The PDK used here is ASAP7 with modified .lib files: the timing, capacitance and power values were changed, while the .lef, .gds and wire RC files are unchanged. All results below are for the modified .lib, and differ from what the original PDK gives.

**src/rtl/inst_bundle_loader.sv**
```systemverilog
// Streams 32-bit slot words in over valid/ready, packs NSLOT of them into one
// VLIW bundle and writes each bundle to instruction memory at consecutive indices.
module inst_bundle_loader #(
    parameter int NSLOT     = 10,
    parameter int WORD_W    = 32,
    parameter int ADDR_W    = 32,
    parameter int ADDR_STEP = 4,
    parameter int CNT_W     = 16
) (
    input  logic                    clk,
    input  logic                    reset,
    input  logic                    start,
    input  logic [ADDR_W-1:0]       base_addr,
    input  logic [CNT_W-1:0]        num_bundles,
    input  logic                    in_valid,
    output logic                    in_ready,
    input  logic [WORD_W-1:0]       in_data,
    output logic                    wr_en,
    input  logic                    wr_ready,
    output logic [ADDR_W-1:0]       wr_addr,
    output logic [NSLOT*WORD_W-1:0] wr_data,
    output logic                    busy,
    output logic                    done
);

    localparam int SLOT_W = $clog2(NSLOT);

    typedef enum logic [1:0] {
        IDLE    = 2'd0,
        COLLECT = 2'd1,
        WRITE   = 2'd2,
        FINISH  = 2'd3
    } state_t;

    state_t             state_r;
    logic [SLOT_W-1:0]  slot_cnt_r;
    logic [CNT_W-1:0]   bundle_cnt_r;
    logic [CNT_W-1:0]   num_r;
    logic               last_slot_s;
    logic               last_bundle_s;

    assign last_slot_s   = (slot_cnt_r == SLOT_W'(NSLOT - 1));
    assign last_bundle_s = (bundle_cnt_r == (num_r - CNT_W'(1)));

    // Loader FSM; every output is a register updated alongside the state
    always_ff @(posedge clk or posedge reset) begin
        if (reset) begin
            state_r      <= IDLE;
            slot_cnt_r   <= {SLOT_W{1'b0}};
            bundle_cnt_r <= {CNT_W{1'b0}};
            num_r        <= {CNT_W{1'b0}};
            in_ready     <= 1'b0;
            wr_en        <= 1'b0;
            wr_addr      <= {ADDR_W{1'b0}};
            wr_data      <= {(NSLOT*WORD_W){1'b0}};
            busy         <= 1'b0;
            done         <= 1'b0;
        end else begin
            done <= 1'b0;
            case (state_r)
                IDLE: begin
                    if (start) begin
                        busy <= 1'b1;
                        if (num_bundles != {CNT_W{1'b0}}) begin
                            wr_addr      <= base_addr;
                            num_r        <= num_bundles;
                            bundle_cnt_r <= {CNT_W{1'b0}};
                            slot_cnt_r   <= {SLOT_W{1'b0}};
                            in_ready     <= 1'b1;
                            state_r      <= COLLECT;
                        end else begin
                            done    <= 1'b1;
                            state_r <= FINISH;
                        end
                    end
                end
                COLLECT: begin
                    if (in_valid && in_ready) begin
                        // word k lands in slot NSLOT-1-k so word 0 is the MSB slot
                        for (int i = 0; i < NSLOT; i++) begin
                            if (slot_cnt_r == SLOT_W'(i)) begin
                                wr_data[(NSLOT-i)*WORD_W-1 -: WORD_W] <= in_data;
                            end
                        end
                        if (last_slot_s) begin
                            in_ready <= 1'b0;
                            wr_en    <= 1'b1;
                            state_r  <= WRITE;
                        end else begin
                            slot_cnt_r <= slot_cnt_r + SLOT_W'(1);
                        end
                    end
                end
                WRITE: begin
                    if (wr_ready) begin
                        wr_en        <= 1'b0;
                        wr_addr      <= wr_addr + ADDR_W'(ADDR_STEP);
                        bundle_cnt_r <= bundle_cnt_r + CNT_W'(1);
                        if (last_bundle_s) begin
                            done    <= 1'b1;
                            state_r <= FINISH;
                        end else begin
                            slot_cnt_r <= {SLOT_W{1'b0}};
                            in_ready   <= 1'b1;
                            state_r    <= COLLECT;
                        end
                    end
                end
                FINISH: begin
                    busy    <= 1'b0;
                    state_r <= IDLE;
                end
                default: begin
                    busy     <= 1'b0;
                    in_ready <= 1'b0;
                    wr_en    <= 1'b0;
                    state_r  <= IDLE;
                end
            endcase
        end
    end

endmodule

```
**config.mk**
```make
export PLATFORM = asap7
export DESIGN_NAME = inst_bundle_loader
export DESIGN_NICKNAME = d
export VERILOG_FILES = /design/src/rtl/inst_bundle_loader.sv
export SDC_FILE = /design/constraint.sdc
export NUM_CORES = 1
export LEC_CHECK = 0
export ABC_CLOCK_PERIOD_IN_PS = 2400
export BUFFER_PORTS_ARGS = -buffer_cell BUFx2_ASAP7_75t_R
export CAP_MARGIN = 40
export CORE_ASPECT_RATIO = 0.75
export CORE_MARGIN = 2
export CORE_UTILIZATION = 52
export CORNER = WC
export CTS_BUF_LIST = BUFx4_ASAP7_75t_R
export DETAILED_ROUTE_END_ITERATION = 7
export GPL_TIMING_DRIVEN = 0
export PLACE_DENSITY = 0.8
export SLEW_MARGIN = 20
export SYNTH_ARGS = -nofsm -noshare
export SYNTH_HDL_FRONTEND = slang
export SYNTH_SLANG_ARGS = --single-unit
export WC_NLDM_LIB_FILES = /design/modified/asap7sc7p5t_AO_RVT_SS_nldm_211120.lib /design/modified/asap7sc7p5t_INVBUF_RVT_SS_nldm_220122.lib /design/modified/asap7sc7p5t_OA_RVT_SS_nldm_211120.lib /design/modified/asap7sc7p5t_SIMPLE_RVT_SS_nldm_211120.lib /design/modified/asap7sc7p5t_SEQ_RVT_SS_nldm_220123.lib
```
**constraint.sdc**
```tcl
# times in ps, capacitances in fF
create_clock -name clk -period 2400 [get_ports clk]
set_input_delay 240 -clock clk [delete_from_list [all_inputs] [get_ports clk]]
set_output_delay 240 -clock clk [all_outputs]
set_load 0.5 [all_outputs]
```
**asap7_excerpts/config.mk**
```make
# From asap7/config.mk (excerpt)
# The design's config.mk overrides what is set with ?=.
export DONT_USE_CELLS          = *x1p*_ASAP7* *xp*_ASAP7*
export DONT_USE_CELLS          += SDF* ICG*
export PLACE_DENSITY ?= 0.60
export MIN_ROUTING_LAYER       ?= M2
export MIN_CLK_ROUTING_LAYER   ?= M4
export MAX_ROUTING_LAYER       ?= M7
```
**asap7_excerpts/tech.lef**
```lef
# From asap7/lef/asap7_tech_1x_201209.lef (excerpt)
LAYER M2
  TYPE ROUTING ;
  DIRECTION HORIZONTAL ;
  WIDTH 0.018 ;
  PITCH 0.045 0.036 ;
END M2
LAYER M3
  TYPE ROUTING ;
  DIRECTION VERTICAL ;
  PITCH 0.036 ;
  WIDTH 0.018 ;
END M3
LAYER M4
  TYPE ROUTING ;
  DIRECTION HORIZONTAL ;
  PITCH 0.048 ;
  WIDTH 0.024 ;
END M4
LAYER M5
  TYPE ROUTING ;
  DIRECTION VERTICAL ;
  PITCH 0.048 ;
  WIDTH 0.024 ;
END M5
LAYER M6
  TYPE ROUTING ;
  DIRECTION HORIZONTAL ;
  PITCH 0.064 ;
  WIDTH 0.032 ;
END M6
LAYER M7
  TYPE ROUTING ;
  DIRECTION VERTICAL ;
  PITCH 0.064 ;
  WIDTH 0.032 ;
  TYPE ROUTING ;
  DIRECTION VERTICAL ;
END M7
# From asap7/lef/asap7sc7p5t_28_R_1x_220121a.lef (excerpt)
SITE asap7sc7p5t
  CLASS CORE ;
  SIZE 0.054 BY 0.270 ;
END asap7sc7p5t
```
**asap7_excerpts/setRC.tcl**
```tcl
# From asap7/setRC.tcl (excerpt)
# kohm/um and fF/um, for estimates until the routed wires are extracted.
set_layer_rc -layer M2 -resistance 4.62311E-02 -capacitance 1.84542E-01
set_layer_rc -layer M3 -resistance 3.63251E-02 -capacitance 1.53955E-01
set_layer_rc -layer M4 -resistance 2.03083E-02 -capacitance 1.89434E-01
set_layer_rc -layer M5 -resistance 1.93005E-02 -capacitance 1.71593E-01
set_layer_rc -layer M6 -resistance 1.18619E-02 -capacitance 1.76146E-01
set_layer_rc -layer M7 -resistance 1.25311E-02 -capacitance 1.47030E-01
set_wire_rc -signal -resistance 3.23151E-02 -capacitance 1.73323E-01
set_wire_rc -clock -resistance 5.13971E-02 -capacitance 1.44549E-01
```
**asap7_excerpts/modified/cells.lib**
```liberty
/* Modified .lib (not the original ASAP7 values) */
/* Excerpt of the modified library that the flow read. Cells: for some kinds of gate, the type with
   the most total area after synthesis of the first run. It also covers part of the worst setup path
   after layout of the first run. Delay tables are given for some arcs of that path, cut to the rows
   and columns near its slews and loads. Where several tables fit an arc's edges, the slowest sets
   its delay; tables that set no delay on this path are left out. The other tables are samples, cut
   to their first index points. Units and nominal conditions, the same in each file, are given once.
   Other cells, attributes and tables are omitted. */
/* /design/modified/asap7sc7p5t_AO_RVT_SS_nldm_211120.lib (modified) */
library (asap7sc7p5t_AO_RVT_SS_nldm_211120) {
  delay_model : table_lookup;
  capacitive_load_unit (1,ff);
  leakage_power_unit : "1pW";
  time_unit : "1ps";
  voltage_unit : "1V";
  nom_voltage : 0.63;
  lu_table_template (delay_template_7x7_x1) {
    variable_1 : input_net_transition;
    variable_2 : total_output_net_capacitance;
  }
  cell (AO21x1_ASAP7_75t_R) {
    area : 0.08748;
    leakage_power () {
      value : 1579.61;
    }
    pin (Y) {
      direction : output;
      function : "(A1 * A2) + (B)";
      max_capacitance : 46.08;
      timing () {
        related_pin : "A2";
        timing_sense : positive_unate;
        timing_type : combinational;
        cell_rise (delay_template_7x7_x1) {
          index_1 ("80, 160");
          index_2 ("0.72, 1.44, 2.88");
          values ( \
            "55.4323, 62.4478, 75.2847", \
            "69.6207, 76.8568, 89.764" \
          );
        }
      }
    }
    pin (A1) {
      direction : input;
      capacitance : 0.550521;
    }
    pin (A2) {
      direction : input;
      capacitance : 0.56523;
    }
    pin (B) {
      direction : input;
      capacitance : 0.566181;
    }
  }
}
/* /design/modified/asap7sc7p5t_INVBUF_RVT_SS_nldm_220122.lib (modified) */
library (asap7sc7p5t_INVBUF_RVT_SS_nldm_211120) {
  lu_table_template (delay_template_7x7_x1) {
    variable_1 : input_net_transition;
    variable_2 : total_output_net_capacitance;
  }
  cell (BUFx2_ASAP7_75t_R) {
    area : 0.0729;
    leakage_power () {
      value : 2904.29;
    }
    pin (Y) {
      direction : output;
      function : "A";
      max_capacitance : 92.16;
      timing () {
        related_pin : "A";
        timing_sense : positive_unate;
        timing_type : combinational;
        cell_rise (delay_template_7x7_x1) {
          index_1 ("10, 20, 40, 80");
          index_2 ("2.88, 5.76, 11.52");
          values ( \
            "31.3093, 40.7749, 59.351", \
            "34.8187, 44.3915, 62.8947", \
            "41.5759, 51.1577, 69.5778", \
            "51.8131, 61.5204, 80.0704" \
          );
        }
      }
    }
    pin (A) {
      direction : input;
      capacitance : 0.71923;
    }
  }
  cell (INVx1_ASAP7_75t_R) {
    area : 0.04374;
    leakage_power () {
      value : 1074.88;
    }
    pin (Y) {
      direction : output;
      function : "!A";
      max_capacitance : 46.08;
      timing () {
        related_pin : "A";
        timing_sense : negative_unate;
        timing_type : combinational;
        cell_rise (delay_template_7x7_x1) {
          index_1 ("20, 40");
          index_2 ("2.88, 5.76, 11.52");
          values ( \
            "25.7977, 41.979, 74.3474", \
            "32.4771, 48.7052, 80.9752" \
          );
        }
      }
    }
    pin (A) {
      direction : input;
      capacitance : 0.636643;
    }
  }
}
/* /design/modified/asap7sc7p5t_OA_RVT_SS_nldm_211120.lib (modified) */
library (asap7sc7p5t_OA_RVT_SS_nldm_211120) {
  lu_table_template (delay_template_7x7_x1) {
    variable_1 : input_net_transition;
    variable_2 : total_output_net_capacitance;
  }
  power_lut_template (power_template_7x7_x1) {
    variable_1 : input_transition_time;
    variable_2 : total_output_net_capacitance;
  }
  cell (OA21x2_ASAP7_75t_R) {
    area : 0.10206;
    leakage_power () {
      value : 2296.03;
    }
    pin (Y) {
      direction : output;
      function : "(A1 * B) + (A2 * B)";
      max_capacitance : 92.16;
      timing () {
        related_pin : "B";
        timing_sense : positive_unate;
        timing_type : combinational;
        when : "(A1 * !A2)";
        cell_rise (delay_template_7x7_x1) {
          index_1 ("20, 40");
          index_2 ("1.44, 2.88");
          values ( \
            "36.2951, 42.2628", \
            "41.3931, 47.3572" \
          );
        }
      }
      internal_power () {
        related_pin : "B";
        when : "(!A1 * A2)";
        rise_power (power_template_7x7_x1) {
          index_1 ("5, 10");
          index_2 ("1.44, 2.88");
          values ( \
            "0.225753, 0.23567", \
            "0.222594, 0.232162" \
          );
        }
      }
    }
    pin (A1) {
      direction : input;
      capacitance : 0.733597;
    }
    pin (A2) {
      direction : input;
      capacitance : 0.776381;
    }
    pin (B) {
      direction : input;
      capacitance : 0.760199;
    }
  }
}
/* /design/modified/asap7sc7p5t_SIMPLE_RVT_SS_nldm_211120.lib (modified) */
library (asap7sc7p5t_SIMPLE_RVT_SS_nldm_211120) {
  lu_table_template (delay_template_7x7_x1) {
    variable_1 : input_net_transition;
    variable_2 : total_output_net_capacitance;
  }
  power_lut_template (power_template_7x7_x1) {
    variable_1 : input_transition_time;
    variable_2 : total_output_net_capacitance;
  }
  cell (AND2x2_ASAP7_75t_R) {
    area : 0.08748;
    pin (Y) {
      direction : output;
      function : "(A * B)";
      max_capacitance : 92.16;
      timing () {
        related_pin : "B";
        timing_sense : positive_unate;
        timing_type : combinational;
        cell_rise (delay_template_7x7_x1) {
          index_1 ("20, 40, 80, 160");
          index_2 ("2.88, 5.76");
          values ( \
            "27.7408, 34.9517", \
            "32.2545, 39.4495", \
            "39.0086, 46.3416", \
            "48.2983, 55.507" \
          );
        }
      }
    }
    pin (A) {
      direction : input;
      capacitance : 0.50567;
    }
    pin (B) {
      direction : input;
      capacitance : 0.554138;
    }
  }
  cell (AND3x1_ASAP7_75t_R) {
    area : 0.08748;
    leakage_power () {
      value : 1749.05;
    }
    pin (Y) {
      direction : output;
      function : "(A * B * C)";
      max_capacitance : 46.08;
    }
    pin (A) {
      direction : input;
      capacitance : 0.619995;
    }
    pin (B) {
      direction : input;
      capacitance : 0.57758;
    }
    pin (C) {
      direction : input;
      capacitance : 0.576688;
    }
  }
  cell (NAND2x1_ASAP7_75t_R) {
    area : 0.08748;
    leakage_power () {
      value : 1652.24;
    }
    pin (Y) {
      direction : output;
      function : "(!A) + (!B)";
      max_capacitance : 46.08;
      timing () {
        related_pin : "A";
        timing_sense : negative_unate;
        timing_type : combinational;
        cell_rise (delay_template_7x7_x1) {
          index_1 ("5, 10");
          index_2 ("0.72, 1.44");
          values ( \
            "19.3231, 25.4502", \
            "21.4456, 27.6253" \
          );
        }
      }
      internal_power () {
        related_pin : "B";
        rise_power (power_template_7x7_x1) {
          index_1 ("5, 10, 20");
          index_2 ("0.72, 1.44, 2.88");
          values ( \
            "0.30812, 0.317757, 0.324768", \
            "0.295465, 0.307533, 0.315891", \
            "0.285639, 0.292148, 0.304333" \
          );
        }
      }
    }
    pin (A) {
      direction : input;
      capacitance : 0.998891;
    }
    pin (B) {
      direction : input;
      capacitance : 0.9984;
    }
  }
  cell (NOR2x1_ASAP7_75t_R) {
    area : 0.08748;
    leakage_power () {
      value : 1731.24;
    }
    pin (Y) {
      direction : output;
      function : "(!A * !B)";
      max_capacitance : 46.08;
      timing () {
        related_pin : "A";
        timing_sense : negative_unate;
        timing_type : combinational;
        cell_rise (delay_template_7x7_x1) {
          index_1 ("5, 10, 20");
          index_2 ("0.72, 1.44, 2.88");
          values ( \
            "13.3869, 17.851, 26.6818", \
            "14.9537, 19.4509, 28.318", \
            "17.6661, 22.1969, 31.1179" \
          );
        }
      }
    }
    pin (A) {
      direction : input;
      capacitance : 1.31629;
    }
    pin (B) {
      direction : input;
      capacitance : 1.33792;
    }
  }
  cell (OR3x1_ASAP7_75t_R) {
    area : 0.08748;
    leakage_power () {
      value : 1369.98;
    }
    pin (Y) {
      direction : output;
      function : "(A) + (B) + (C)";
      max_capacitance : 46.08;
      timing () {
        related_pin : "A";
        timing_sense : positive_unate;
        timing_type : combinational;
        cell_rise (delay_template_7x7_x1) {
          index_1 ("5, 10, 20");
          index_2 ("0.72, 1.44, 2.88");
          values ( \
            "18.0958, 22.68, 31.4645", \
            "19.7362, 24.3431, 33.1689", \
            "23.0078, 27.5902, 36.3158" \
          );
        }
      }
    }
    pin (A) {
      direction : input;
      capacitance : 0.571146;
    }
    pin (B) {
      direction : input;
      capacitance : 0.531339;
    }
    pin (C) {
      direction : input;
      capacitance : 0.531881;
    }
  }
  cell (TIEHIx1_ASAP7_75t_R) {
    area : 0.04374;
    leakage_power () {
      value : 1.72664;
    }
    pin (H) {
      direction : output;
      function : "1";
    }
  }
  cell (XOR2x2_ASAP7_75t_R) {
    area : 0.16038;
    leakage_power () {
      value : 2863.63;
    }
    pin (Y) {
      direction : output;
      function : "(A * !B) + (!A * B)";
      max_capacitance : 92.16;
      timing () {
        related_pin : "A";
        timing_sense : positive_unate;
        timing_type : combinational;
        when : "!B";
        cell_rise (delay_template_7x7_x1) {
          index_1 ("5, 10");
          index_2 ("1.44, 2.88, 5.76");
          values ( \
            "42.7635, 50.6677, 64.2865", \
            "44.6491, 52.5364, 66.1456" \
          );
        }
      }
    }
    pin (A) {
      direction : input;
      capacitance : 1.16074;
    }
    pin (B) {
      direction : input;
      capacitance : 1.23458;
    }
  }
}
/* /design/modified/asap7sc7p5t_SEQ_RVT_SS_nldm_220123.lib (modified) */
library (asap7sc7p5t_SEQ_RVT_SS_nldm_220123) {
  lu_table_template (delay_template_7x7) {
    variable_1 : input_net_transition;
    variable_2 : total_output_net_capacitance;
  }
  power_lut_template (passive_power_template_7x1) {
    variable_1 : input_transition_time;
  }
  cell (DFFASRHQNx1_ASAP7_75t_R) {
    area : 0.37908;
    leakage_power () {
      value : 4284.7;
    }
    pin (QN) {
      direction : output;
      function : "IQN";
      max_capacitance : 46.08;
      timing () {
        related_pin : "CLK";
        timing_sense : non_unate;
        timing_type : rising_edge;
        cell_fall (delay_template_7x7) {
          index_1 ("10, 20, 40");
          index_2 ("0.72, 1.44");
          values ( \
            "71.4943, 79.6499", \
            "74.7147, 82.8498", \
            "80.7223, 88.8566" \
          );
        }
      }
    }
    pin (CLK) {
      direction : input;
      capacitance : 0.559837;
      internal_power () {
        when : "(!D * !RESETN * !SETN * !QN)";
        rise_power (passive_power_template_7x1) {
          index_1 ("5, 10, 20");
          values ( \
            "0.34812, 0.345541, 0.341458" \
          );
        }
      }
    }
    pin (D) {
      direction : input;
      capacitance : 0.680876;
    }
    pin (RESETN) {
      direction : input;
      capacitance : 0.908192;
    }
    pin (SETN) {
      direction : input;
      capacitance : 1.32407;
    }
    ff (IQN,IQNN) {
      clear : "!SETN";
      clocked_on : "CLK";
      next_state : "!D";
      preset : "!RESETN";
    }
  }
}
```
# results with the modified .lib
; ---- Yosys cells after proc, flatten, opt, wreduce, memory -nomap -nowiden
; Index checks and enable logic that the tools add are counted.
[op_classes]
n_addsub = 4
n_eq_ne = 20
mux = 40
reduce_logical = 25
[ops]
columns = op, n
row1 = $mux 32, 3
row2 = $pmux 32 s2, 1
row3 = $mux 16, 3
row4 = $reduce_and 3->1, 11
row5 = $add 32x3->32 const B, 1
row6 = $pmux 16 s2, 1
row7 = $mux 4, 6
row8 = $add 16x1->16 const B, 1
row9 = $eq 16x16->1, 1
row10 = $eq 4x3->1 const B, 4
row11 = $reduce_bool 16->1, 1
row12 = $sub 16x1->16 const B, 1
row13 = $mux 1, 14
row14 = $ne 2x2->1 const B, 7
row15 = $reduce_and 7->1, 2
row16 = $mux 2, 6
row17 = $pmux 4 s3, 1
row18 = $reduce_and 4->1, 3
row19 = $eq 4x2->1 const B, 2
row20 = $eq 4x4->1 const B, 2
row21 = $pmux 2 s4, 1
row22 = $pmux 1 s2, 3
row23 = $reduce_bool 2->1, 3
row24 = $add 4x1->4 const B, 1
row25 = 9 further kinds, 10
[word_totals]
regBits = 394
out_inout_bits = 356
wordCells = 108

; ---- Depth between registers and ports, before layout
; Gate-level depths: netlist of the first run.
[logic_depth]
depth_word = 5
ltp_mapped = 11
ltp_nobuf = 7

; ---- Worst setup path after synthesis of the first run
; OpenSTA, ideal clock, no wires.
[synth_path]
path_type = in2reg
startpoint = input port num_bundles[6]
endpoint = register wr_addr[13]
setup_ps = 30.0
t_arrival_ps = 665.6
setup_slack_ps = 1704.5
cell_stages = 8
n_path_buf = 2
cell_sequence = OR4x1 OR5x1 OA31x2 NAND2x2 BUFx2 BUFx2 OA21x2 OA21x2
[synth_between]
elab_chain_len = 3
[synth_rtl]
columns = item, line_no
row1 = "start, declared", 14  ; input logic [CNT_W-1:0] num_bundles,
row2 = $reduce_bool 16->1, 64  ; if (num_bundles != {CNT_W{1'b0}}) begin
row3 = $ne 2x2->1 (no source line), n/a
row4 = $reduce_and 4->1 (no source line), n/a
row5 = "end signal, assigned", 54  ; wr_addr <= {ADDR_W{1'b0}};
row6 = "end signal, assigned", 65  ; wr_addr <= base_addr;
row7 = "end signal, assigned", 97  ; wr_addr <= wr_addr + ADDR_W'(ADDR_STEP);
row8 = "end, declared", 20  ; output logic [ADDR_W-1:0] wr_addr,
; No other way between the ends.
; A chain may end at the register's enable or synchronous reset.

; ---- Final worst setup path of the first run
[layout_path]
startpoint = register state_r[0]
endpoint = register wr_data[34]
[layout_between]
elab_chain_len = 2
[layout_rtl]
columns = item, line_no
row1 = "start, declared", 35  ; state_t state_r;
row2 = "start signal, assigned", 48  ; state_r <= IDLE;
row3 = "start signal, assigned", 70  ; state_r <= COLLECT;
row4 = "start signal, assigned", 73  ; state_r <= FINISH;
row5 = $eq 2x1->1, 60  ; case (state_r)
row6 = $reduce_and 3->1 (no source line), n/a
row7 = "end signal, assigned", 55  ; wr_data <= {(NSLOT*WORD_W){1'b0}};
row8 = "end signal, assigned by index", 82  ; wr_data[(NSLOT-i)*WORD_W-1 -: WORD_W] <= in_data;
row9 = "end, declared", 21  ; output logic [NSLOT*WORD_W-1:0] wr_data,
; No other way between the ends.

; ---- Use of the excerpt's cells after synthesis of the first run
[synth_cell_usage]
columns = lib_cell, n, total_area_um2
row1 = DFFASRHQNx1, 394, 149.358
row2 = OA21x2, 358, 36.537
row3 = NAND2x1, 229, 20.033
row4 = INVx1, 386, 16.884
row5 = AO21x1, 161, 14.084
row6 = BUFx2, 132, 9.623
row7 = AND3x1, 34, 2.974
row8 = OR3x1, 32, 2.799
row9 = XOR2x2, 16, 2.566
row10 = AND2x2, 27, 2.362
row11 = NOR2x1, 14, 1.225
row12 = TIEHIx1, 1, 0.044
row13 = types not in the excerpt (28), 132, 16.738
row14 = total, 1916, 275.227

; ---- Cell delays on the worst setup path of the routed design of the first run
; Extracted parasitics: loads include the wires, and delays are computed at the effective capacitance, not at the whole load.
[layout_path_start]
path_type = reg2reg
launch_clock_arrival_ps = 163.6
[layout_arcs]
columns = lib_cell, arc, edges, wire_delay_in_ps, input_slew_ps, load_cap_fF, cell_delay_ps, out_arrival_ps
row1 = DFFASRHQNx1, CLK -> QN, rise -> fall, 0.0, 34.5, 0.88, 80.8, 244.5
row2 = BUFx5, A -> Y, fall -> fall, 0.1, 31.8, 9.50, 50.7, 295.2
row3 = INVx1, A -> Y, fall -> rise, 1.0, 32.5, 4.69, 39.9, 336.2
row4 = AND2x2, B -> Y, rise -> rise, 0.1, 65.8, 4.90, 41.4, 377.7
row5 = AND3x1, C -> Y, rise -> rise, 0.5, 32.3, 0.88, 29.6, 407.8
row6 = BUFx2, A -> Y, rise -> rise, 0.1, 16.3, 10.44, 56.8, 464.7
row7 = AND3x1, C -> Y, rise -> rise, 2.0, 83.4, 0.80, 34.8, 501.5
row8 = BUFx2, A -> Y, rise -> rise, 0.1, 16.5, 9.36, 53.8, 555.3
row9 = BUFx2, A -> Y, rise -> rise, 1.9, 75.0, 9.56, 71.9, 629.1
row10 = BUFx2, A -> Y, rise -> rise, 0.4, 76.4, 9.90, 71.9, 701.3
row11 = AO21x1, A2 -> Y, rise -> rise, 5.1, 81.9, 1.12, 59.6, 766.1
row12 = OA21x2, B -> Y, rise -> rise, 0.2, 32.1, 0.94, 37.3, 803.6
[layout_capture]
t_arrival_ps = 803.7
required_time_ps = 2533.8
setup_slack_ps = 1730.1

# results with the modified .lib
==> qor.csv, run 1 <==
stage;metric;value;unit
power_and_ir_drop;cell area power density;2514;nW/µm²
critical_path;Crit Path Max Fanout;10;
timing;Final Skew;18.05;ps
logic_synthesis;post-synth cell types;40;
clocking;post-CTS sizing;0;
timing;period utilization;27.91;%
timing;Final min period;669.9;ps
grt;first-pass GRT wire length;11700;µm
routing;vias post-DR;21560;
floorplanning;# IOs;441;
floorplanning;# rows;73;
cells_and_area;final instance area;339.8;µm²
cells_and_area;antenna fix cells;0;
power_and_ir_drop;VDD IR max;0.9876;mV
critical_path;CP Capture Type;flip-flop;
critical_path;critical path arrival;804;ps
clocking;Root Buffer;BUFx4;
placement;post-DP HPWL;6071;µm
logic_synthesis;Mapped Cells;1916;
clocking;Sink Count;394;
critical_path;Req. time, crit path;2534;ps
routing;DR WL/cell;2.652;µm
clocking;Clock Path Buffers;3;
logic_synthesis;most common cell in the synthesized netlist;DFFASRHQNx1;
routing;Final ANT Viol Nets;0;
cells_and_area;number of fill cells;2725;
timing;Fin. Hold Viols;0;
placement;worst slack, placed;1608;ps
logic_synthesis;sequential fraction of the synthesis area;54.27;%
cells_and_area;Area Overhead vs Synth;23.47;%
power_and_ir_drop;Pleak;4.381;µW
logic_synthesis;Ys Warns;1;
cells_and_area;share of layout cells above drive strength 1;38.07;%
floorplanning;Core Area;521.5;µm²
logic_synthesis;asr flop ratio synth;100.0;%
clocking;H-tree depth;2;
routing;WL final;7975;µm
placement;RePlAce Congestion;0.6072;
worst_hold_path;Hold Crit Class;reg2reg;
logic_synthesis;top area cells in the synthesized netlist;DFFASRHQNx1 (54%), OA21x2 (13%), NAND2x1 (7.3%);
cells_and_area;fin cells;3007;
timing;Highest Clock Rate;1.493;GHz
placement;number of I/O port buffers;408;
floorplanning;Die Ht;23.92;µm
timing;Least-Margin Pin Slew;171.5;ps
placement;placed insts;2911;
clocking;CTS tree;done;
cells_and_area;fin util;65.16;%
critical_path;crit start category;flip-flop;
logic_synthesis;Synth area leader;DFFASRHQNx1;
grt;global route total overflow;0;
clocking;cts bufs inserted;55;
grt;largest net degree at the start of global routing;44;
floorplanning;die area;731.2;µm²
clocking;hold buffer count at cts;0;
critical_path;Worst Setup Path Type;reg2reg;
logic_synthesis;FF+latch count, synth;394;
outcome;status;completed;
grt;vias in the first global route;19270;
timing;RSZ-0062 raised after global routing;no;
placement;placed standard-cell area;332.0;µm²
grt;GR Util All Layers;12.76;%
clocking;post-CTS setup buffers;0;
routing;drt first pass iters;4;
run;Max Cap Viol;0;
logic_synthesis;Most used DFF post-synth;DFFASRHQNx1;
logic_synthesis;average size of a mapped cell;0.1436;µm²
timing;relative slew slack;46.41;%
cells_and_area;fin nets;2870;
routing;routed vias/inst;7.169;
timing;PnR worst setup slack;1730;ps
routing;Initial DRC Count;701;
timing;endpoints failing setup;0;
clocking;Clock Latency Late Sink;169;ps
clocking;clock transition at the registers of the reported paths;34;ps
timing;max-slew violations;0;
routing;Residual DRC;0;
floorplanning;Die X-Extent;30.57;µm
floorplanning;Initial Utilization;52.77;%
logic_synthesis;top post-synthesis cells by count;DFFASRHQNx1 (394), INVx1 (386), OA21x2 (358);
logic_synthesis;area share of the largest cell type after synthesis;54.27;%
logic_synthesis;Synth Cell Area;275.2;µm²
timing;Post-Route Setup TNS;0;ps
## logic make-up (layout without fill, tap and decap cells)
kind of cell / Yosys count / in the layout / share of synthesized area (%)
AO/OA/AOI/OAI: 587 / 587 / 21.65
AND/OR/NAND/NOR: 381 / 381 / 12.44
other: 1 / 394 / 0.01589
flip-flops: 394 / 394 / 54.27
buffers and inverters: 523 / 1038 / 9.874
XOR/XNOR: 30 / 30 / 1.748
## metal layers
| metal | GRT usage (%) | up-vias | routed length (µm) |
|---|---|---|---|
| M7 | 0 | - | 0 |
| M6 | 0 | 0 | 0 |
| M5 | 3.636 | 2 | 436 |
| M4 | 5.453 | 376 | 1260 |
| M3 | 24.89 | 1974 | 3649 |
| M2 | 29.02 | 11810 | 2628 |
| M1 | - | 7401 | - |
## where the power goes
group	total (µW)	switching [µW]	internal [µW]
Clock	111	65.0	45.5
Combinational	367	137	227
Sequential	376	33.1	342
## worst paths after layout
path / slack (ps) / startpoint / cells after the start / endpoint
max in group asynchronous: 1948 / reset / 7 / wr_data[131]
hold reg to reg: 87 / wr_addr[29] / 1 / wr_addr[29]
setup / recovery: 1730 / state_r[0] / 11 / wr_data[34]
hold / removal: 87 / wr_addr[29] / 1 / wr_addr[29]
setup reg to reg: 1730 / state_r[0] / 11 / wr_data[34]
min in group asynchronous: 92 / reset / 2 / wr_data[150]
## critical path, stage by stage, from the launching register on
cell and delay, ps:
DFFASRHQNx1 81, BUFx5 51, INVx1 40, AND2x2 41, AND3x1 30, BUFx2 57, AND3x1 35, BUFx2 54
BUFx2 72, BUFx2 72, AO21x1 60, OA21x2 37
## per-stage QoR
| step | hold slack [ps] | power (µW) |
|---|---|---|
| 2_1_floorplan | 80.53 | 656.1 |
| 3_3_place_gp | 83.96 | 747.2 |
| 3_5_place_dp | 86.54 | 748.7 |
| 4_1_cts | 82.21 | 854.4 |
| 5_1_grt | 73.88 | 876.3 |
| 6_report | 86.58 | 854.2 |
## registers in the layout (all words and copies together) (netlist names)
register	flops
bundle_cnt_r	16
busy	1
done	1
in_ready	1
num_r	16
slot_cnt_r	4
state_r	2
wr_addr	32
wr_data	320
wr_en	1
## final cells by class
class / instances / area [µm²] / area share [%]
sequential: 394 / 149.4 / 43.95
multi-input combinational: 998 / 98.65 / 29.03
timing repair buffer: 419 / 34.20 / 10.07
tie: 394 / 17.23 / 5.071
inverter: 386 / 16.96 / 4.990
buffer: 137 / 10.29 / 3.029
clock buffer: 55 / 5.613 / 1.652
tap: 183 / 5.336 / 1.570
clock inverter: 41 / 2.187 / 0.6436
## placed cells by master, fill, tap and decap left out, drive strengths merged
cell type	count
OR4	11
OR5	7
AO221	8
AO22	2
TIEHI	394
AOI211	2
AND2	27
INV	427
NOR2	14
BUF	611
AND5	6
OAI21	13
AO32	12
OR3	34
OA22	8
AOI22	3
XNOR2	14
AOI221	1
NAND2	230
XOR2	16
DFFASRHQN	394
NOR3	1
AO211	1
AND3	34
AOI21	11
AO21	161
OA21	358
OA31	1
OAI22	1
AND4	7
OA211	5
OR2	10
(Power assumes the default switching activity.)
==> run 2, diff against run 1 <==
Settings changed: ABC_CLOCK_PERIOD_IN_PS 2400 to 670, CORE_UTILIZATION 52 to 57, PLACE_DENSITY 0.8 to 0.83.
Clock period 2400 ps to 670 ps, I/O delays scaled along.
# results with the modified .lib
==> qor.csv, run 2 (synthesis gave the netlist of run 1 again) <==
stage;metric;value;unit
placement;number of I/O port buffers;408;
critical_path;CP max stage cell;DFFASRHQNx1;
cells_and_area;number of flip-flops in the largest register;320;
placement;RePlAce Congestion;0.6113;
timing;Least-Margin Pin Slew;191.8;ps
critical_path;max incr delay on CP;80;ps
floorplanning;Die X-Extent;29.37;µm
critical_path;Req. time, crit path;807;ps
clocking;cts bufs inserted;55;
floorplanning;Die Ht;23.03;µm
routing;routed length on M3;3920;µm
floorplanning;Initial Utilization;58.46;%
grt;largest net degree at the start of global routing;83;
clocking;H-tree depth;2;
timing;Final min period;653.2;ps
clocking;Clock Path Buffers;3;
run;Max Cap Viol;0;
critical_path;crit start category;flip-flop;
placement;placed standard-cell area;330.0;µm²
routing;vias post-DR;22680;
routing;Final ANT Viol Nets;0;
timing;WHS;8.119;ps
power_and_ir_drop;Pleak;4.638;µW
routing;wl on M2;2455;µm
cells_and_area;antenna fix cells;0;
clocking;Root Buffer;BUFx4;
grt;vias in the first global route;20270;
critical_path;Crit Path Max Fanout;10;
timing;endpoints failing setup;0;
routing;DR WL M4;1360;µm
timing;Fin. Hold Viols;0;
timing;max-slew violations;0;
routing;routed vias/inst;7.094;
timing;Highest Clock Rate;1.531;GHz
critical_path;CP Capture Type;flip-flop;
power_and_ir_drop;Pwr Total;3098;µW
floorplanning;# rows;69;
clocking;clock transition at the registers of the reported paths;38;ps
power_and_ir_drop;VDD IR max;3.462;mV
cells_and_area;most frequent cells in the layout;BUFx2 (726), INVx1 (415), DFFASRHQNx1 (394), TIEHIx1 (394), OA21x2 (358);
cells_and_area;fin nets;3065;
critical_path;critical path arrival;791;ps
placement;post-DP HPWL;6004;µm
floorplanning;# IOs;441;
grt;GR Util All Layers;14.18;%
cells_and_area;most common cell after layout, fill and taps aside;BUFx2;
floorplanning;die area;676.5;µm²
outcome;status;completed;
routing;WL final;8221;µm
timing;Final Skew;20.24;ps
cells_and_area;Largest regs;wr_data x320, wr_addr x32;
cells_and_area;share of layout cells above drive strength 1;41.93;%
clocking;Clock Latency Late Sink;175;ps
critical_path;worst path cell trace;BUFx5 -> INVx1 -> AND2x2 -> AND3x1 -> BUFx2 -> NAND2x1 -> OR3x1 -> BUFx2 -> BUFx3 -> NAND2x1 -> OA21x2;
placement;worst slack, placed;21.44;ps
cells_and_area;number of fill cells;2275;
clocking;CTS tree;done;
critical_path;Worst Setup Path Type;reg2reg;
critical_path;Largest delay share family, worst path;buffers and inverters;
worst_hold_path;Hold Crit Class;in2reg;
grt;first-pass GRT wire length;12060;µm
timing;relative slew slack;40.07;%
routing;Initial DRC Count;710;
routing;DR WL/cell;2.571;µm
cells_and_area;fin util;74.94;%
cells_and_area;Area Overhead vs Synth;28.19;%
timing;PnR worst setup slack;16.76;ps
power_and_ir_drop;cell area power density;8782;nW/µm²
routing;Residual DRC;0;
critical_path;Worst Path Buf+Inv;5;
grt;global route total overflow;0;
cells_and_area;final instance area;352.8;µm²
clocking;Sink Count;394;
clocking;post-CTS setup buffers;0;
routing;drt first pass iters;4;
floorplanning;Core Area;470.8;µm²
cells_and_area;Largest Register;wr_data;
timing;period utilization;97.50;%
run 2: metal layers:
metal | global-route usage, % | share of wire (%)
M7 | 0 | 0
M6 | 0.1885 | 0.16
M5 | 4.535 | 5.7
M4 | 4.925 | 17
M3 | 28.74 | 48
M2 | 31.35 | 30
run 2: area by class of cell:
type	count	area, µm²	share of cell area, %
Sequential cell	394	149.4	42.33
Multi-Input combinational cell	998	98.65	27.96
Timing Repair Buffer	614	47.05	13.34
Tie cell	394	17.23	4.885
Inverter	386	17.06	4.835
Buffer	137	10.48	2.971
Clock buffer	56	5.715	1.620
Tap cell	173	5.045	1.430
Clock inverter	45	2.216	0.6282
run 2: final timing paths:
kind,endpoint,from,slack (ps),cells past startpoint
hold reg to reg,wr_addr[29],wr_addr[29],84,1
min in group asynchronous,wr_data[86],reset,13,5
max in group asynchronous,wr_data[131],reset,487,6
setup / recovery,wr_data[139],state_r[0],17,11
hold / removal,wr_addr[14],base_addr[14],8,5
setup reg to reg,wr_data[139],state_r[0],17,11
run 2: tightest hold or removal path, cell delays in order:
cell	delay, ps
BUFx2	23
BUFx2	27
BUFx2	27
OA22x2	38
OA21x2	26
run 2: report_power, final:
group	switching [µW]	total, µW	internal, µW	leakage, µW
combinational	510	1360	843	3.36
clock	232	396	164	0.176
sequential	120	1350	1230	1.10
total	861	3100	2230	4.64
run 2: stage by stage:
step / instances / TNS, ps
after floorplan: 2309 / 0
after global placement: 2890 / -30195
after detailed placement: 2896 / 0
after CTS: 3193 / 0
after global routing: 3197 / -0.6035
final: 3197 / 0
run 2: what timing repair did:
action                     CTS  global route
setup endpoints to repair    0           124
hold endpoints to repair   595             5
hold buffers               196             4
==> run 3, diff against run 2 <==
Settings changed: CORE_ASPECT_RATIO 0.75 to 1.1, PLACE_DENSITY 0.83 to 0.9.
# results with the modified .lib
==> qor.csv, run 3 (synthesis gave the netlist of run 1 again) <==
stage;metric;value;unit
worst_hold_path;Hold Crit Class;in2reg;
power_and_ir_drop;Pwr Total;3115;µW
floorplanning;Core Area;474.0;µm²
clocking;Root Buffer;BUFx4;
routing;routed vias/inst;7.176;
grt;largest net degree at the start of global routing;74;
cells_and_area;Reg area;149.4;µm²
routing;DR WL M4;1498;µm
cells_and_area;number of flip-flops in the largest register;320;
clocking;CTS tree;done;
timing;Final min period;655.3;ps
grt;GR Util All Layers;14.50;%
clocking;Clock Path Buffers;3;
cells_and_area;multi-input logic area;98.65;µm²
worst_hold_path;hold endpoint;slot_cnt_r[0];
run;Max Cap Viol;0;
cells_and_area;Area Overhead vs Synth;27.98;%
routing;wl on M2;2332;µm
routing;drt first pass iters;4;
critical_path;crit start category;flip-flop;
routing;vias post-DR;22880;
power_and_ir_drop;VDD IR max;3.974;mV
routing;WL final;8437;µm
placement;placed standard-cell area;329.4;µm²
routing;routed length on M3;4159;µm
timing;Final Skew;15.93;ps
cells_and_area;share of layout cells above drive strength 1;42.02;%
routing;DR WL/cell;2.646;µm
power_and_ir_drop;cell area power density;8843;nW/µm²
cells_and_area;most frequent cells in the layout;BUFx2 (721), INVx1 (410), DFFASRHQNx1 (394), TIEHIx1 (394), OA21x2 (358);
timing;endpoints failing setup;0;
grt;first-pass GRT wire length;12350;µm
power_and_ir_drop;Pleak;4.625;µW
worst_hold_path;worst min-delay path startpoint;in_valid;
clocking;clock transition at the registers of the reported paths;36;ps
floorplanning;Die X-Extent;24.95;µm
floorplanning;# IOs;441;
critical_path;FF-to-FF path depth;11;
cells_and_area;Largest regs;wr_data x320, wr_addr x32;
critical_path;worst path cell trace;BUFx5 -> INVx1 -> AND2x2 -> AND3x1 -> BUFx2 -> AND3x1 -> BUFx2 -> BUFx3 -> BUFx2 -> AO21x1 -> OA21x2;
critical_path;FF-to-FF setup slack;15;ps
critical_path;Req. time, crit path;804;ps
outcome;status;completed;
placement;number of I/O port buffers;408;
clocking;post-CTS setup buffers;0;
cells_and_area;fin nets;3061;
cells_and_area;number of fill cells;2038;
cells_and_area;final instance area;352.2;µm²
grt;global route total overflow;0;
critical_path;max incr delay on CP;83;ps
critical_path;CP Capture Type;flip-flop;
clocking;Clock Latency Late Sink;169;ps
cells_and_area;antenna fix cells;0;
critical_path;CP max stage cell;DFFASRHQNx1;
floorplanning;Die Ht;27.05;µm
timing;relative slew slack;31.85;%
worst_hold_path;Hold Path Depth;5;
critical_path;critical path arrival;789;ps
floorplanning;die area;674.8;µm²
timing;Fin. Hold Viols;0;
routing;Initial DRC Count;680;
critical_path;Worst Setup Path Type;reg2reg;
grt;vias in the first global route;20700;
critical_path;Crit Path Max Fanout;10;
cells_and_area;most common cell after layout, fill and taps aside;BUFx2;
timing;max-slew violations;0;
critical_path;Critical R2R Capture;wr_data[33];
timing;Highest Clock Rate;1.526;GHz
routing;Final ANT Viol Nets;0;
clocking;H-tree depth;2;
critical_path;worst r2r src;state_r[0];
cells_and_area;Largest Register;wr_data;
timing;period utilization;97.80;%
clocking;cts bufs inserted;56;
cells_and_area;fin cells;3188;
routing;Residual DRC;0;
placement;post-DP HPWL;5983;µm
placement;placed insts;2890;
floorplanning;# rows;84;
floorplanning;Initial Utilization;58.07;%
timing;RSZ-0062 raised after global routing;no;
timing;Least-Margin Pin Slew;218.1;ps
placement;RePlAce Congestion;0.5972;
clocking;Sink Count;394;
critical_path;most frequent CP cell;BUFx2;
-- run 3: changes by cell type in the layout (fill, tap and decap cells not counted), sizes merged --
cell	delta
INV	-1
BUF	-3
-- run 3: how the worst max path moves through the flow --
| stage | start | endpoint | slack [ps] | cells past startpoint |
|---|---|---|---|---|
| finish | state_r[0] | wr_data[33] | 15 | 11 |
| global route | state_r[0] | wr_data[270] | 1 | 11 |
| CTS | state_r[0] | wr_data[66] | 0.6 | 11 |
| detailed placement | state_r[0] | wr_data[33] | 19 | 11 |
| global placement | reset | wr_data[257] | -125 | 2 |
| floorplan | reset | bundle_cnt_r[0] | 76 | 1 |
-- run 3: critical path: cells and delay by family, from the launching register on --
kind | cells | cell delay, ps
AOI/OAI and AO/OA | 2 | 95
and+or+nand+nor | 3 | 104
buffers and inverters | 6 | 327
DFF | 1 | 83
-- run 3: layout make-up --
| cell class | instances | share of cell area (%) |
|---|---|---|
| plain buffers | 137 | 2.980 |
| clock buffers | 58 | 1.681 |
| clock inverters | 44 | 0.6499 |
| inverters | 386 | 4.843 |
| multi-input cells | 998 | 28.01 |
| flip-flops and latches | 394 | 42.40 |
| well taps | 168 | 1.391 |
| tie cells | 394 | 4.893 |
| repair buffers | 609 | 13.15 |
-- run 3: report_power, final --
part / switching, µW / internal [µW]
Combinational: 516 / 840
Sequential: 123 / 1230
Clock: 235 / 171
-- run 3: per-stage QoR --
stage	setup slack (ps)	setup TNS [ps]	hold WS (ps)	util, %
floorplan	75.64	0	80.53	-
detailed placement	18.57	0	85.41	69.50
global placement	-125.4	-32242	83.48	69.01
finish	14.71	0	11.21	74.31
global route	1.451	0	2.125	74.31
CTS	0.6026	0	0.05516	74.18
-- run 3: metal layers --
layer	share of wire, %	track usage, %
M2	28	31.00
M3	49	30.30
M4	18	5.508
M5	5.3	4.201
M6	0.024	0
M7	0	0
-- run 3: what timing repair did --
item,in CTS,in global routing
endpoints found under the setup margin,0,87
hold buffers,190,6
endpoints found under the hold margin,444,6
